**config.mk**
```make
export PLATFORM = asap7
export DESIGN_NAME = if_stage
export DESIGN_NICKNAME = d
export VERILOG_FILES = /design/src/rtl/fetch_pkg.sv /design/src/rtl/if_stage.sv
export SDC_FILE = /design/constraint.sdc
export NUM_CORES = 1
export LEC_CHECK = 0
export ABC_AREA = 1
export BUFFER_PORTS_ARGS = -buffer_cell BUFx4_ASAP7_75t_R
export CORE_MARGIN = 2
export CORE_UTILIZATION = 53
export CORNER = BC
export DETAILED_ROUTE_END_ITERATION = 7
export GPL_TIMING_DRIVEN = 0
export MAX_ROUTING_LAYER = M5
export PLACE_DENSITY_LB_ADDON = 0.15
export RECOVER_POWER = 50
export SLEW_MARGIN = 0
export SYNTH_ARGS = -nofsm -noshare
export SYNTH_HDL_FRONTEND = slang
export SYNTH_SLANG_ARGS = --single-unit
```
**constraint.sdc**
```tcl
# times in ps, capacitances in fF
create_clock -name clk -period 590 [get_ports clk]
set_clock_uncertainty 10 [all_clocks]
set_input_delay 147.5 -clock clk [delete_from_list [all_inputs] [get_ports clk]]
set_output_delay 147.5 -clock clk [all_outputs]
set_load 3 [all_outputs]
```
**src/rtl/fetch_pkg.sv**
```systemverilog
// ============================================================================
// Module   : fetch_pkg
// Brief    : Shared types and constants for the instruction-fetch stage.
// Revision : 1.0
// ============================================================================
`default_nettype none

package fetch_pkg;

    typedef enum logic [1:0] {
        S_REQ  = 2'd0,
        S_WAIT = 2'd1,
        S_DROP = 2'd2
    } fetch_state_e;

    localparam logic [31:0] INSTR_BYTES = 32'd4;
    localparam logic [31:0] RESET_PC    = 32'h0000_0000;

    // Fetch addresses are always word aligned; low two bits are forced to zero.
    function automatic logic [31:0] align_word(input logic [31:0] addr);
        return {addr[31:2], 2'b00};
    endfunction

endpackage

`default_nettype wire

```
**src/rtl/if_stage.sv**
```systemverilog
// ============================================================================
// Module   : if_stage
// Brief    : Single-outstanding instruction fetch with a one-entry decode buffer.
// Revision : 1.0
// ============================================================================
`default_nettype none

module if_stage
    import fetch_pkg::*;
(
    input  logic        clk,
    input  logic        reset,
    input  logic [31:0] pc,
    output logic [31:0] pc_next,
    output logic        imem_req,
    output logic [31:0] imem_addr,
    input  logic        imem_gnt,
    input  logic        imem_rvalid,
    input  logic [31:0] imem_rdata,
    input  logic        redirect_valid,
    input  logic [31:0] redirect_target,
    output logic        id_valid,
    input  logic        id_ready,
    output logic [31:0] id_instr,
    output logic [31:0] id_pc
);

    fetch_state_e state_q;
    logic         id_valid_q;
    logic [31:0]  id_instr_q;
    logic [31:0]  id_pc_q;

    logic         buf_free;
    logic         load_buf;

    assign buf_free  = !id_valid_q || id_ready;
    assign imem_addr = pc;
    assign imem_req  = !reset && (state_q == S_REQ) && buf_free && !redirect_valid;

    // A response is only accepted when the fetch it answers is still wanted.
    assign load_buf  = (state_q == S_WAIT) && imem_rvalid && !redirect_valid;

    always_comb begin
        pc_next = pc;
        if (reset) begin
            pc_next = RESET_PC;
        end else if (redirect_valid) begin
            pc_next = align_word(redirect_target);
        end else if (load_buf) begin
            pc_next = pc + INSTR_BYTES;
        end
    end

    always_ff @(posedge clk) begin
        if (reset) begin
            state_q    <= S_REQ;
            id_valid_q <= 1'b0;
            id_instr_q <= 32'h0000_0000;
            id_pc_q    <= 32'h0000_0000;
        end else begin
            if (redirect_valid) begin
                id_valid_q <= 1'b0;
            end else if (load_buf) begin
                id_valid_q <= 1'b1;
                id_instr_q <= imem_rdata;
                id_pc_q    <= pc;
            end else if (id_ready) begin
                id_valid_q <= 1'b0;
            end

            unique case (state_q)
                S_REQ: begin
                    if (imem_req && imem_gnt) begin
                        state_q <= S_WAIT;
                    end
                end
                S_WAIT: begin
                    if (imem_rvalid) begin
                        state_q <= S_REQ;
                    end else if (redirect_valid) begin
                        state_q <= S_DROP;
                    end
                end
                S_DROP: begin
                    if (imem_rvalid) begin
                        state_q <= S_REQ;
                    end
                end
                default: begin
                    state_q <= S_REQ;
                end
            endcase
        end
    end

    assign id_valid = id_valid_q;
    assign id_instr = id_instr_q;
    assign id_pc    = id_pc_q;

endmodule

`default_nettype wire

```
* Yosys cells after proc, flatten, opt, wreduce, memory -nomap -nowiden
Index checks and enable logic that the tools add are counted.
** Word-level totals
- Bits in registers :: 67
- Input bits :: 102
- Output and inout bits :: 130
- Logic and storage cells :: 36
** Cells by class
- Add/sub/neg operators :: 1
- Eq/ne operators :: 5
- Muxes and demuxes :: 10
- Bitwise gates (word level) :: 1
- Reductions and logical operators :: 15
** Operators with widths (number)
- two-way mux 32 bit :: 3
- adder 32 x 3 -> 32 bit (second input constant) :: 1
- two-way mux 2 bit :: 4
- logical AND 1 bit :: 6
- one-hot mux 2 bit (3 select lines) :: 1
- logical NOT 1 bit :: 3
- != test 3 bit (second input constant) :: 1
- AND reduction 3 bit :: 1
- == test 2 x 1 -> 1 bit (second input constant) :: 1
- == test 2 bit (second input constant) :: 1
- logical NOT 2 bit :: 1
- two-way mux 1 bit :: 2
- != test 2 x 1 -> 1 bit (second input constant) :: 1
- != test 2 bit (second input constant) :: 1
- AND reduction 2 bit :: 1
- nonzero test 2 bit :: 1
- OR reduction 2 bit :: 1
- logical OR 1 bit :: 1
- NOT 1 bit :: 1

* Longest topological paths before layout
Gate-level depths: netlist of run 1.
- Depth in word-level cells :: 7
- Mapped depth :: 9
- Depth with buffers taken out :: 9

* Worst setup path before layout of run 1
OpenSTA, ideal clock, no wires.
- Kind :: input -> output
- Start point :: input redirect_valid
- End point :: output pc_next[16]
- Arrival :: 269.9 ps
- Required time :: 432.5 ps
- Slack :: 162.6 ps
- Stages on the path :: 8
- Buffers on the path :: 1
- Path through :: INVx3 NAND2x2 NOR2x2 BUFx12f NAND2x2 NOR2x1 XOR2x2 OA21x2
** Between the ends
- Cells in the longest elaborated chain, start to end :: 5
** RTL lines
- start, declared :: line if_stage.sv:20 : input logic redirect_valid,
- logical NOT 1 bit :: line if_stage.sv:41 : assign load_buf = (state_q == S_WAIT) && imem_rvalid && !redirect_valid;
- logical AND 1 bit :: line if_stage.sv:41
- two-way mux 32 bit :: line if_stage.sv:49 : end else if (load_buf) begin
- two-way mux 32 bit * :: line if_stage.sv:47 : end else if (redirect_valid) begin
- two-way mux 32 bit * :: line if_stage.sv:45 : if (reset) begin
- end, declared :: line if_stage.sv:14 : output logic [31:0] pc_next,
Mark *: on every way between the ends. The rest lies on a longest branch, timed or not.

* Worst setup path after layout of run 1
- Start point :: input redirect_valid
- End point :: output pc_next[4]
Same word-level chain as after synthesis.

==> results of run 1 <==
layer usage:
metal,routed length [um],track usage,up-vias
M1,-,-,2225
M2,718,0.215,3010
M3,869,0.197,445
M4,275,0.0520,134
M5,178,0.0579,0
M6,0,-,0
M7,0,-,-
per-stage QoR:
step / instance area, um2 / hold WS (ps)
3_3_place_gp: 91.9 / 36.1
2_1_floorplan: 66.3 / 37.1
4_1_cts: 94.5 / 36.7
5_1_grt: 94.2 / 38.8
3_5_place_dp: 91.9 / 36.0
6_report: 94.2 / 36.7
cell type report:
type                       count  area [um2]
multi-input combinational    344        37.4
clock buffer                  15        2.61
timing repair buffer         228        23.3
tap                           80        2.33
inverter                      84        3.70
sequential                    67        19.5
buffer                        63        5.35
fill                         643        26.0
worst min-delay path by stage:
stage	cells after the start	to	startpoint
3_3_place_gp	2	id_pc[9]	id_pc[9]
5_1_grt	2	id_pc[9]	id_pc[9]
2_1_floorplan	2	id_pc[6]	id_pc[6]
4_1_cts	2	id_pc[9]	id_pc[9]
3_5_place_dp	2	id_pc[9]	id_pc[9]
6_report	2	id_pc[9]	id_pc[9]
worst max-delay path, delay by kind of cell:
family	cells	cell delay (ps)
AO/OA/AOI/OAI	2	33
buffers and inverters	5	115
AND/OR/NAND/NOR	3	53
placed cells by master, fill, tap and decap left out:
master | Yosys | final
BUFx4 | 0 | 237
OA21x2 | 155 | 155
INVx1 | 82 | 83
DFFHQNx1 | 67 | 67
BUFx2 | 57 | 59
NAND2x1 | 44 | 44
NOR2x1 | 31 | 32
XOR2x2 | 16 | 16
OAI21x1 | 14 | 14
AOI21x1 | 14 | 14
AND2x2 | 10 | 10
NAND3x1 | 10 | 10
AO21x1 | 10 | 10
NAND2x2 | 8 | 8
AND4x1 | 6 | 6
NOR3x1 | 5 | 5
XNOR2x2 | 4 | 4
BUFx12f | 5 | 4
NOR2x2 | 4 | 3
AND3x1 | 3 | 3
XNOR2x1 | 3 | 3
BUFx12 | 0 | 3
XOR2x1 | 2 | 2
BUFx24 | 0 | 2
INVx3 | 1 | 1
NAND3x2 | 1 | 1
NOR3x2 | 1 | 1
OR2x2 | 1 | 1
AO32x1 | 1 | 1
AND2x4 | 1 | 1
BUFx4f | 0 | 1
state kept, by name (all words and copies together) (netlist names):
name and cells:
id_valid 1, state_q 2, id_pc 32, id_instr 32
kinds of logic after synthesis:
logic type / after synthesis
buffers and inverters: 147
AND/OR/NAND/NOR: 125
AO/OA/AOI/OAI: 194
flip-flops: 67
XOR/XNOR: 25
power by group:
part | leakage, nW | internal, mW | switching, mW
clock network | 2.37 | 0.119 | 0.0661
logic | 54.6 | 0.0659 | 0.0544
registers | 11.0 | 0.174 | 0.000799
==> metrics.cfg, run 1 <==
[status]
status = finished, final reports clean

[grt]
grt_max_degree = 12
grt_remaining_overflow = 0
track_usage = 0.138
grt_pass1_wl_mm = 3.04
grt_pass1_vias = 5530

[clocking]
cts_buffers = 9
clk_path_buf_depth = 2
cts_tree = built
cts_resized = 0
clkTransAtPathRegs_ps = 17
htreeDepth = 3
insertion_delay_ps = 47
holdBufCountCts = 0
cts_setup_buffers = 0
cts_root_buf = BUFx4
clock_sink_count = 67

[synth]
async_reset_ff_frac = 0
yosys-top-cells-area = DFFHQNx1 (29%), OA21x2 (24%), BUFx2 (6.3%)
yosys_most_used_dff = DFFHQNx1
synth_top_cell_by_area = DFFHQNx1
synth_area_per_cell_um2 = 0.119
synth_adder_area_share = 0
ys_ff_latch = 67
synthSimpleGateAreaFrac = 0.200
synth_nets = 660
yosys_warnings = 1
ys_seq_area_frac = 0.295
synth_xor_xnor_area_share = 0.0616
synth_cell_types = 29
synth_compound_area_frac = 0.303
synthTopCellsByCount = OA21x2 (155), INVx1 (82), DFFHQNx1 (67)
netlist_instances = 558
synth_most_common_cell = OA21x2
yosysTopAreaCellShare = 0.295
synth_comb_area_leader = compound AO/OA/AOI/OAI gates
netlist_area_um2 = 66.3

[floorplan]
die_y_um = 15.2
die_area_um2 = 230
rows = 40
start_util = 0.551
die_w_um = 15.2
pin_count = 232
core_um2 = 120

[hold_path]
hp-class = flip-flop to flip-flop

[critical_path]
startpoint_type = primary input
cp.required_ps = 433
crit_chain = BUFx4, INVx3, NAND2x2, NOR2x1, BUFx2, BUFx12f, AO21x1, AO21x1, AND2x4, BUFx4
ff2ff_setup_slack_ps = 324
rr_endpoint = id_pc[4]
crit_end = pc_next[4]
path_class = primary input to primary output
critPathCaptureType = primary output
reg2reg_depth = 7
cp_max_fo = 10
critPathSlowestCell = BUFx2
cpPeakStageDelay_ps = 43
worstPathArrival_ps = 356
cp-startpoint = redirect_valid
r2r-start = state_q[0]

[timing]
tns_ps = 0
final-hold-violation-count = 0
tightest_slew_ps = 70.0
fin_ws_ps = 76.4
period_minus_slack_ps = 514
fmax_mhz = 1950
post-route-period-util = 0.870
maxSlewHeadroom = 0.781
rsz0062_at_grt = false
slew_viol_final = 0
setup_viol = 0

[pwr]
powerDensity_mw_per_mm2 = 5110
ir_drop_v = 0.00494
p_leak_nw = 68.0
fin_total_pwr_uw = 481

[placement]
dp_hpwl_mm = 1.71
place_inst = 866
post-place-ws_ps = 113
place.gp.congestion = 0.623
portBuffers = 228

[job]
maxCapViolCount = 0

[detailed_routing]
ant_nets = 0
first_iter_violations = 25
vias = 5814
wire_per_inst_um = 2.32
remaining_drc_errors = 0
finalWirelength_mm = 2.04
vias_per_cell = 6.60
dr.pass1.iters = 5

[final_layout]
synthToLayoutAreaGrowth_pct = 42.2
antenna_cells = 0
fin_cells = 881
post-route-util = 0.784
final_nets = 899
drive_gt1_frac = 0.633

Note: power is estimated with default switching activity, not from simulation.
==> inputs of run 2 (changes only) <==
CORE_UTILIZATION = 45   (was 53)
clock period = 440 ps   (was 590 ps; I/O delays follow)
==> run 2 against run 1 <==
Worst hold slack better by 0.46 ps. Die area up 13%. Wire length rose by 1.0%. Cell area up 0.45%. Final cell count increased by 0.91%. Sequential power up 34%. Critical endpoint unchanged.
==> metrics.cfg, run 2 (synthesis results as in run 1) <==
[status]
status = finished, final reports clean

[hold_path]
hp-class = flip-flop to flip-flop
hold_start = id_pc[9]
holdPathStages = 2  ; unchanged
holdPathEnd = id_pc[9]

[timing]
maxSlewHeadroom = 0.818  ; +0.0371
tightest_slew_ps = 58.1  ; -11.9 ps
rsz0062_at_grt = false
slew_viol_final = 0  ; unchanged
period_minus_slack_ps = 409
post-route-period-util = 0.931
fin_ws_ps = 30.5  ; -45.9 ps
setup_viol = 0  ; unchanged
final-hold-violation-count = 0  ; unchanged
tns_ps = 0  ; unchanged
fmax_mhz = 2440

[floorplan]
die_y_um = 16.1  ; +6.3%
pin_count = 232  ; unchanged
core_um2 = 143  ; +19%
die_area_um2 = 260  ; +13%
rows = 44  ; +10%
die_w_um = 16.1  ; +6.3%
start_util = 0.463  ; -0.0884

[critical_path]
cp.required_ps = 320  ; -112 ps
cp_max_fo = 10  ; unchanged
crit_buf_inv = 5  ; unchanged
r2r-start = state_q[0]
cpPeakStageDelay_ps = 23  ; -20 ps
cpLargestDelayFamily = buffers and inverters
startpoint_type = primary input
ff2ff_setup_slack_ps = 212  ; -112 ps
crit_chain = BUFx4, INVx3, NAND2x1, NOR2x2, BUFx12f, BUFx12f, AO21x1, AO21x1, AND2x4, BUFx4
worstPathArrival_ps = 289  ; -67 ps
reg2reg_depth = 7  ; unchanged
path_class = primary input to primary output
critPathSlowestCell = NOR2x2
rr_endpoint = id_pc[23]
cp_num_cells = 10  ; unchanged
critPathCaptureType = primary output

[clocking]
htreeDepth = 3  ; unchanged
clock_sink_count = 67  ; unchanged
holdBufCountCts = 0  ; unchanged
cts_root_buf = BUFx4
clkTransAtPathRegs_ps = 17  ; about the same
clk_path_buf_depth = 2  ; unchanged
cts_resized = 0  ; unchanged
cts_tree = built
insertion_delay_ps = 49  ; about the same
cts_setup_buffers = 0  ; unchanged
cts_buffers = 9  ; unchanged

[detailed_routing]
routed-wl-m4_um = 238  ; -13%
first_iter_violations = 48  ; +92%
wire_per_inst_um = 2.32  ; +0.12%
vias_per_cell = 6.43  ; -2.6%
vias = 5716  ; -1.7%
remaining_drc_errors = 0  ; unchanged
wl_m2_um = 778  ; +8.4%
finalWirelength_mm = 2.06  ; +1.0%
dr.pass1.iters = 4  ; -1
ant_nets = 0  ; unchanged
dr_wl_m3_um = 878  ; +1.0%

[job]
maxCapViolCount = 0  ; unchanged

[pwr]
ir_drop_v = 0.00214  ; -57%
powerDensity_mw_per_mm2 = 6800  ; +33%
p_leak_nw = 68.3  ; +0.42%

[placement]
dp_hpwl_mm = 1.74  ; +1.5%
place.gp.congestion = 0.649  ; +4.2%
portBuffers = 228  ; unchanged
post-place-ws_ps = 37.0  ; -76.1 ps
dpl-instance-area_um2 = 92.1  ; +0.25%

[grt]
grt_pass1_wl_mm = 3.08  ; +1.2%
track_usage = 0.123  ; -0.0146
grt_pass1_vias = 5466  ; -1.2%
grt_remaining_overflow = 0  ; unchanged
grt_max_degree = 12  ; unchanged

[final_layout]
drive_gt1_frac = 0.633  ; unchanged
antenna_cells = 0  ; unchanged
layout_common_cells = BUFx4 (237), OA21x2 (155), INVx1 (83)
synthToLayoutAreaGrowth_pct = 42.8
final_nets = 899  ; unchanged
final_area_um2 = 94.6  ; +0.45%
layout_commonest_cell = BUFx4

-- run 2: worst reg2reg max path, stage by stage (launching register included) --
cell and delay, ps:
DFFHQNx1 43, INVx1 17, NAND2x2 12, NOR2x2 24
BUFx12f 23, INVx1 34, BUFx2 34, OA21x2 22
-- run 2: metrics by stage --
| step | instances | total power, mW | hold WS (ps) | utilization |
|---|---|---|---|---|
| after floorplan | 558 | 0.326 | 37.1 | - |
| after global placement | 874 | 0.405 | 36.6 | 0.644 |
| after detailed placement | 874 | 0.406 | 36.7 | 0.644 |
| after CTS | 889 | 0.646 | 37.5 | 0.662 |
| after global routing | 889 | 0.656 | 38.5 | 0.661 |
| final | 889 | 0.643 | 37.2 | 0.661 |
-- run 2: how the worst max path moves through the flow --
stage	start	end	slack (ps)
after global routing	redirect_valid	pc_next[4]	25
final	redirect_valid	pc_next[4]	31
after CTS	redirect_valid	pc_next[4]	36
after floorplan	redirect_valid	pc_next[16]	88
after global placement	redirect_valid	pc_next[4]	37
after detailed placement	redirect_valid	pc_next[4]	37
-- run 2: per-layer routing --
metal	GRT usage	part of all wire	up-vias
M6	-	0	0
M7	-	0	-
M5	0.0463	0.081	0
M4	0.0501	0.12	129
M1	-	-	2226
M3	0.172	0.43	373
M2	0.198	0.38	2988
-- run 2: area by class of cell --
cell class                 count  area (um2)
inverter                      84        3.70
timing repair buffer         228        23.3
sequential                    67        19.5
buffer                        63        5.54
fill                         826        48.4
clock buffer                  15        2.61
tap                           88        2.57
multi-input combinational    344        37.4
-- run 2: where the power goes --
part	internal (mW)	leakage [nW]	switching, mW
combinational	0.0885	54.9	0.0729
sequential	0.234	11.0	0.00107
clock	0.160	2.37	0.0864
total	0.482	68.3	0.160
==> inputs of run 3 (changes only) <==
ABC_AREA = default   (was 1)
CORE_MARGIN = 1.2   (was 2)
CORE_UTILIZATION = 44   (was 45)
==> run 3 against run 2 <==
Sequential share of layout area is 1.1 points higher. Area after synthesis decreased by 7.2%. Via count increased by 1.5%. Wire length decreased by 9.1%. Core utilization is 0.36 points lower. Critical path type unchanged. Critical endpoint is now pc_next[30]. Largest cell class unchanged. Largest power group unchanged.
==> metrics.cfg, run 3 <==
[status]
status = finished, final reports clean

[detailed_routing]
ant_nets = 0  ; unchanged
remaining_drc_errors = 0  ; unchanged
vias = 5799  ; +1.5%
dr.pass1.iters = 4  ; unchanged
first_iter_violations = 140  ; +190%
vias_per_cell = 6.80  ; +5.7%
finalWirelength_mm = 1.88  ; -9.1%
wire_per_inst_um = 2.20  ; -5.3%

[grt]
grt_pass1_vias = 5474  ; +0.15%
grt_remaining_overflow = 0  ; unchanged
grt_pass1_wl_mm = 2.79  ; -9.5%
grt_max_degree = 12  ; unchanged
track_usage = 0.144  ; +0.0203

[synth]
yosys_most_used_dff = DFFHQNx1
synth_area_per_cell_um2 = 0.118  ; -0.99%
synth_top_cell_by_area = DFFHQNx1
yosysTopAreaCellShare = 0.318  ; +0.0229
ys_ff_latch = 67  ; unchanged
synth_nets = 625  ; -5.3%
synthTopCellsByCount = INVx1 (86), NAND2x1 (74), OA211x2 (69)
synth_most_common_cell = INVx1
yosys-top-cells-area = DFFHQNx1 (32%), OA211x2 (13%), NAND2x1 (11%)
synth_cell_types = 34  ; +17%
async_reset_ff_frac = 0  ; unchanged
netlist_area_um2 = 61.5  ; -7.2%
netlist_instances = 523  ; -6.3%
ys_seq_area_frac = 0.318  ; +0.0229
yosys_warnings = 1  ; unchanged

[timing]
rsz0062_at_grt = false
tns_ps = 0  ; unchanged
slew_viol_final = 0  ; unchanged
post-route-period-util = 0.946  ; +0.0155
fmax_mhz = 2400  ; -1.6%
fin_ws_ps = 23.7  ; -6.83 ps
final-hold-violation-count = 0  ; unchanged
tightest_slew_ps = 53.5  ; -4.60 ps
maxSlewHeadroom = 0.833  ; +0.0144
period_minus_slack_ps = 416  ; +6.83 ps
setup_viol = 0  ; unchanged

[pwr]
fin_total_pwr_uw = 652  ; +1.4%
powerDensity_mw_per_mm2 = 7250  ; +6.7%
ir_drop_v = 0.00290  ; +36%
p_leak_nw = 59.7  ; -13%

[floorplan]
die_y_um = 14.2  ; -12%
die_area_um2 = 202  ; -22%
pin_count = 232  ; unchanged
core_um2 = 137  ; -4.5%
die_w_um = 14.2  ; -12%
rows = 43  ; -2.3%
start_util = 0.450  ; -0.0132

[final_layout]
regArea_um2 = 19.5  ; unchanged
drive_gt1_frac = 0.585  ; -0.0476
layout_common_cells = BUFx4 (237), INVx1 (86), NAND2x1 (74)
antenna_cells = 0  ; unchanged
multiInputGateArea_um2 = 32.9  ; -12%
synthToLayoutAreaGrowth_pct = 46.2
nFillCells = 764  ; -7.5%
final_nets = 864  ; -3.9%
layout_commonest_cell = BUFx4

[clocking]
cts_tree = built
insertion_delay_ps = 47  ; -2 ps
clkTransAtPathRegs_ps = 16  ; about the same
cts_buffers = 9  ; unchanged
clock_sink_count = 67  ; unchanged
cts_setup_buffers = 0  ; unchanged
cts_resized = 0  ; unchanged
clk_path_buf_depth = 2  ; unchanged
cts_root_buf = BUFx4
holdBufCountCts = 0  ; unchanged
htreeDepth = 3  ; unchanged

[critical_path]
cp_num_cells = 8  ; -2
cp-startpoint = pc[11]
cp.required_ps = 320  ; about the same
reg2reg_depth = 6  ; -1
cp_max_fo = 10  ; unchanged
cpLargestDelayFamily = simple AND/OR/NAND/NOR gates
worstPathArrival_ps = 296  ; +7 ps
startpoint_type = primary input
cpPeakStageDelay_ps = 32  ; +8 ps
crit_buf_inv = 3  ; -2
critPathCaptureType = primary output
rr_endpoint = id_instr[8]
crit_end = pc_next[30]
path_class = primary input to primary output
crit_chain = BUFx4, AND4x1, AND4x1, AND3x1, BUFx3, AND5x1, AO211x2, BUFx4
r2r-start = state_q[1]
ff2ff_setup_slack_ps = 232  ; +20 ps
critPathSlowestCell = AND5x1

[placement]
post-place-ws_ps = 26.6  ; -10.4 ps
portBuffers = 228  ; unchanged
place.gp.congestion = 0.633  ; -2.5%
dp_hpwl_mm = 1.50  ; -14%

[hold_path]
hp-class = flip-flop to flip-flop

[job]
maxCapViolCount = 0  ; unchanged

-- run 3: metal layers --
layer / wire [um] / global-route usage / up-vias
M1: - / - / 2231
M2: 669 / 0.232 / 2946
M3: 832 / 0.209 / 460
M4: 231 / 0.0475 / 162
M5: 141 / 0.0535 / 0
M6: 0 / - / 0
M7: 0 / - / -
-- run 3: worst min path at each step --
stage / from / end / cells past startpoint
finish: id_valid / id_valid / 2
global route: id_valid / id_valid / 2
CTS: id_valid / id_valid / 2
detailed placement: id_valid / id_valid / 2
global placement: id_valid / id_valid / 2
floorplan: id_valid / id_valid / 2
-- run 3: area by class of cell --
class | count | share of cell area
Clock buffer | 16 | 0.0294
Tap cell | 86 | 0.0279
Buffer | 68 | 0.0577
Inverter | 87 | 0.0427
Multi-Input combinational cell | 301 | 0.366
Timing Repair Buffer | 228 | 0.259
Sequential cell | 67 | 0.217
-- run 3: logic make-up after synthesis --
kind of cell              Yosys count  synth area share
AOI/OAI and AO/OA                 123             0.244
xor gates and xnor gates           11            0.0287
buffers and inverters             155             0.147
DFF                                67             0.318
and+or+nand+nor                   167             0.263
-- run 3: power by group --
part	leakage, nW	switching, mW	internal [mW]
sequential	11.0	0.00426	0.238
combinational	46.3	0.0692	0.0924
clock	2.37	0.0881	0.160
total	59.7	0.162	0.490
-- run 3: tightest hold or removal path, delay by kind of cell, from the launching register on --
kind / cells / cell delay, ps
AO/OA/AOI/OAI: 1 / 12
AND/OR/NAND/NOR: 1 / 17
flip-flops: 1 / 38
-- run 3: per-stage QoR --
stage	util	hold WS [ps]	cell area (um2)	std cells
after detailed placement	0.638	44.8	87.3	837
after floorplan	-	42.6	61.5	523
after global routing	0.658	47.4	89.9	853
after global placement	0.638	44.8	87.3	837
after CTS	0.658	45.3	89.9	853
final	0.658	45.0	89.9	853
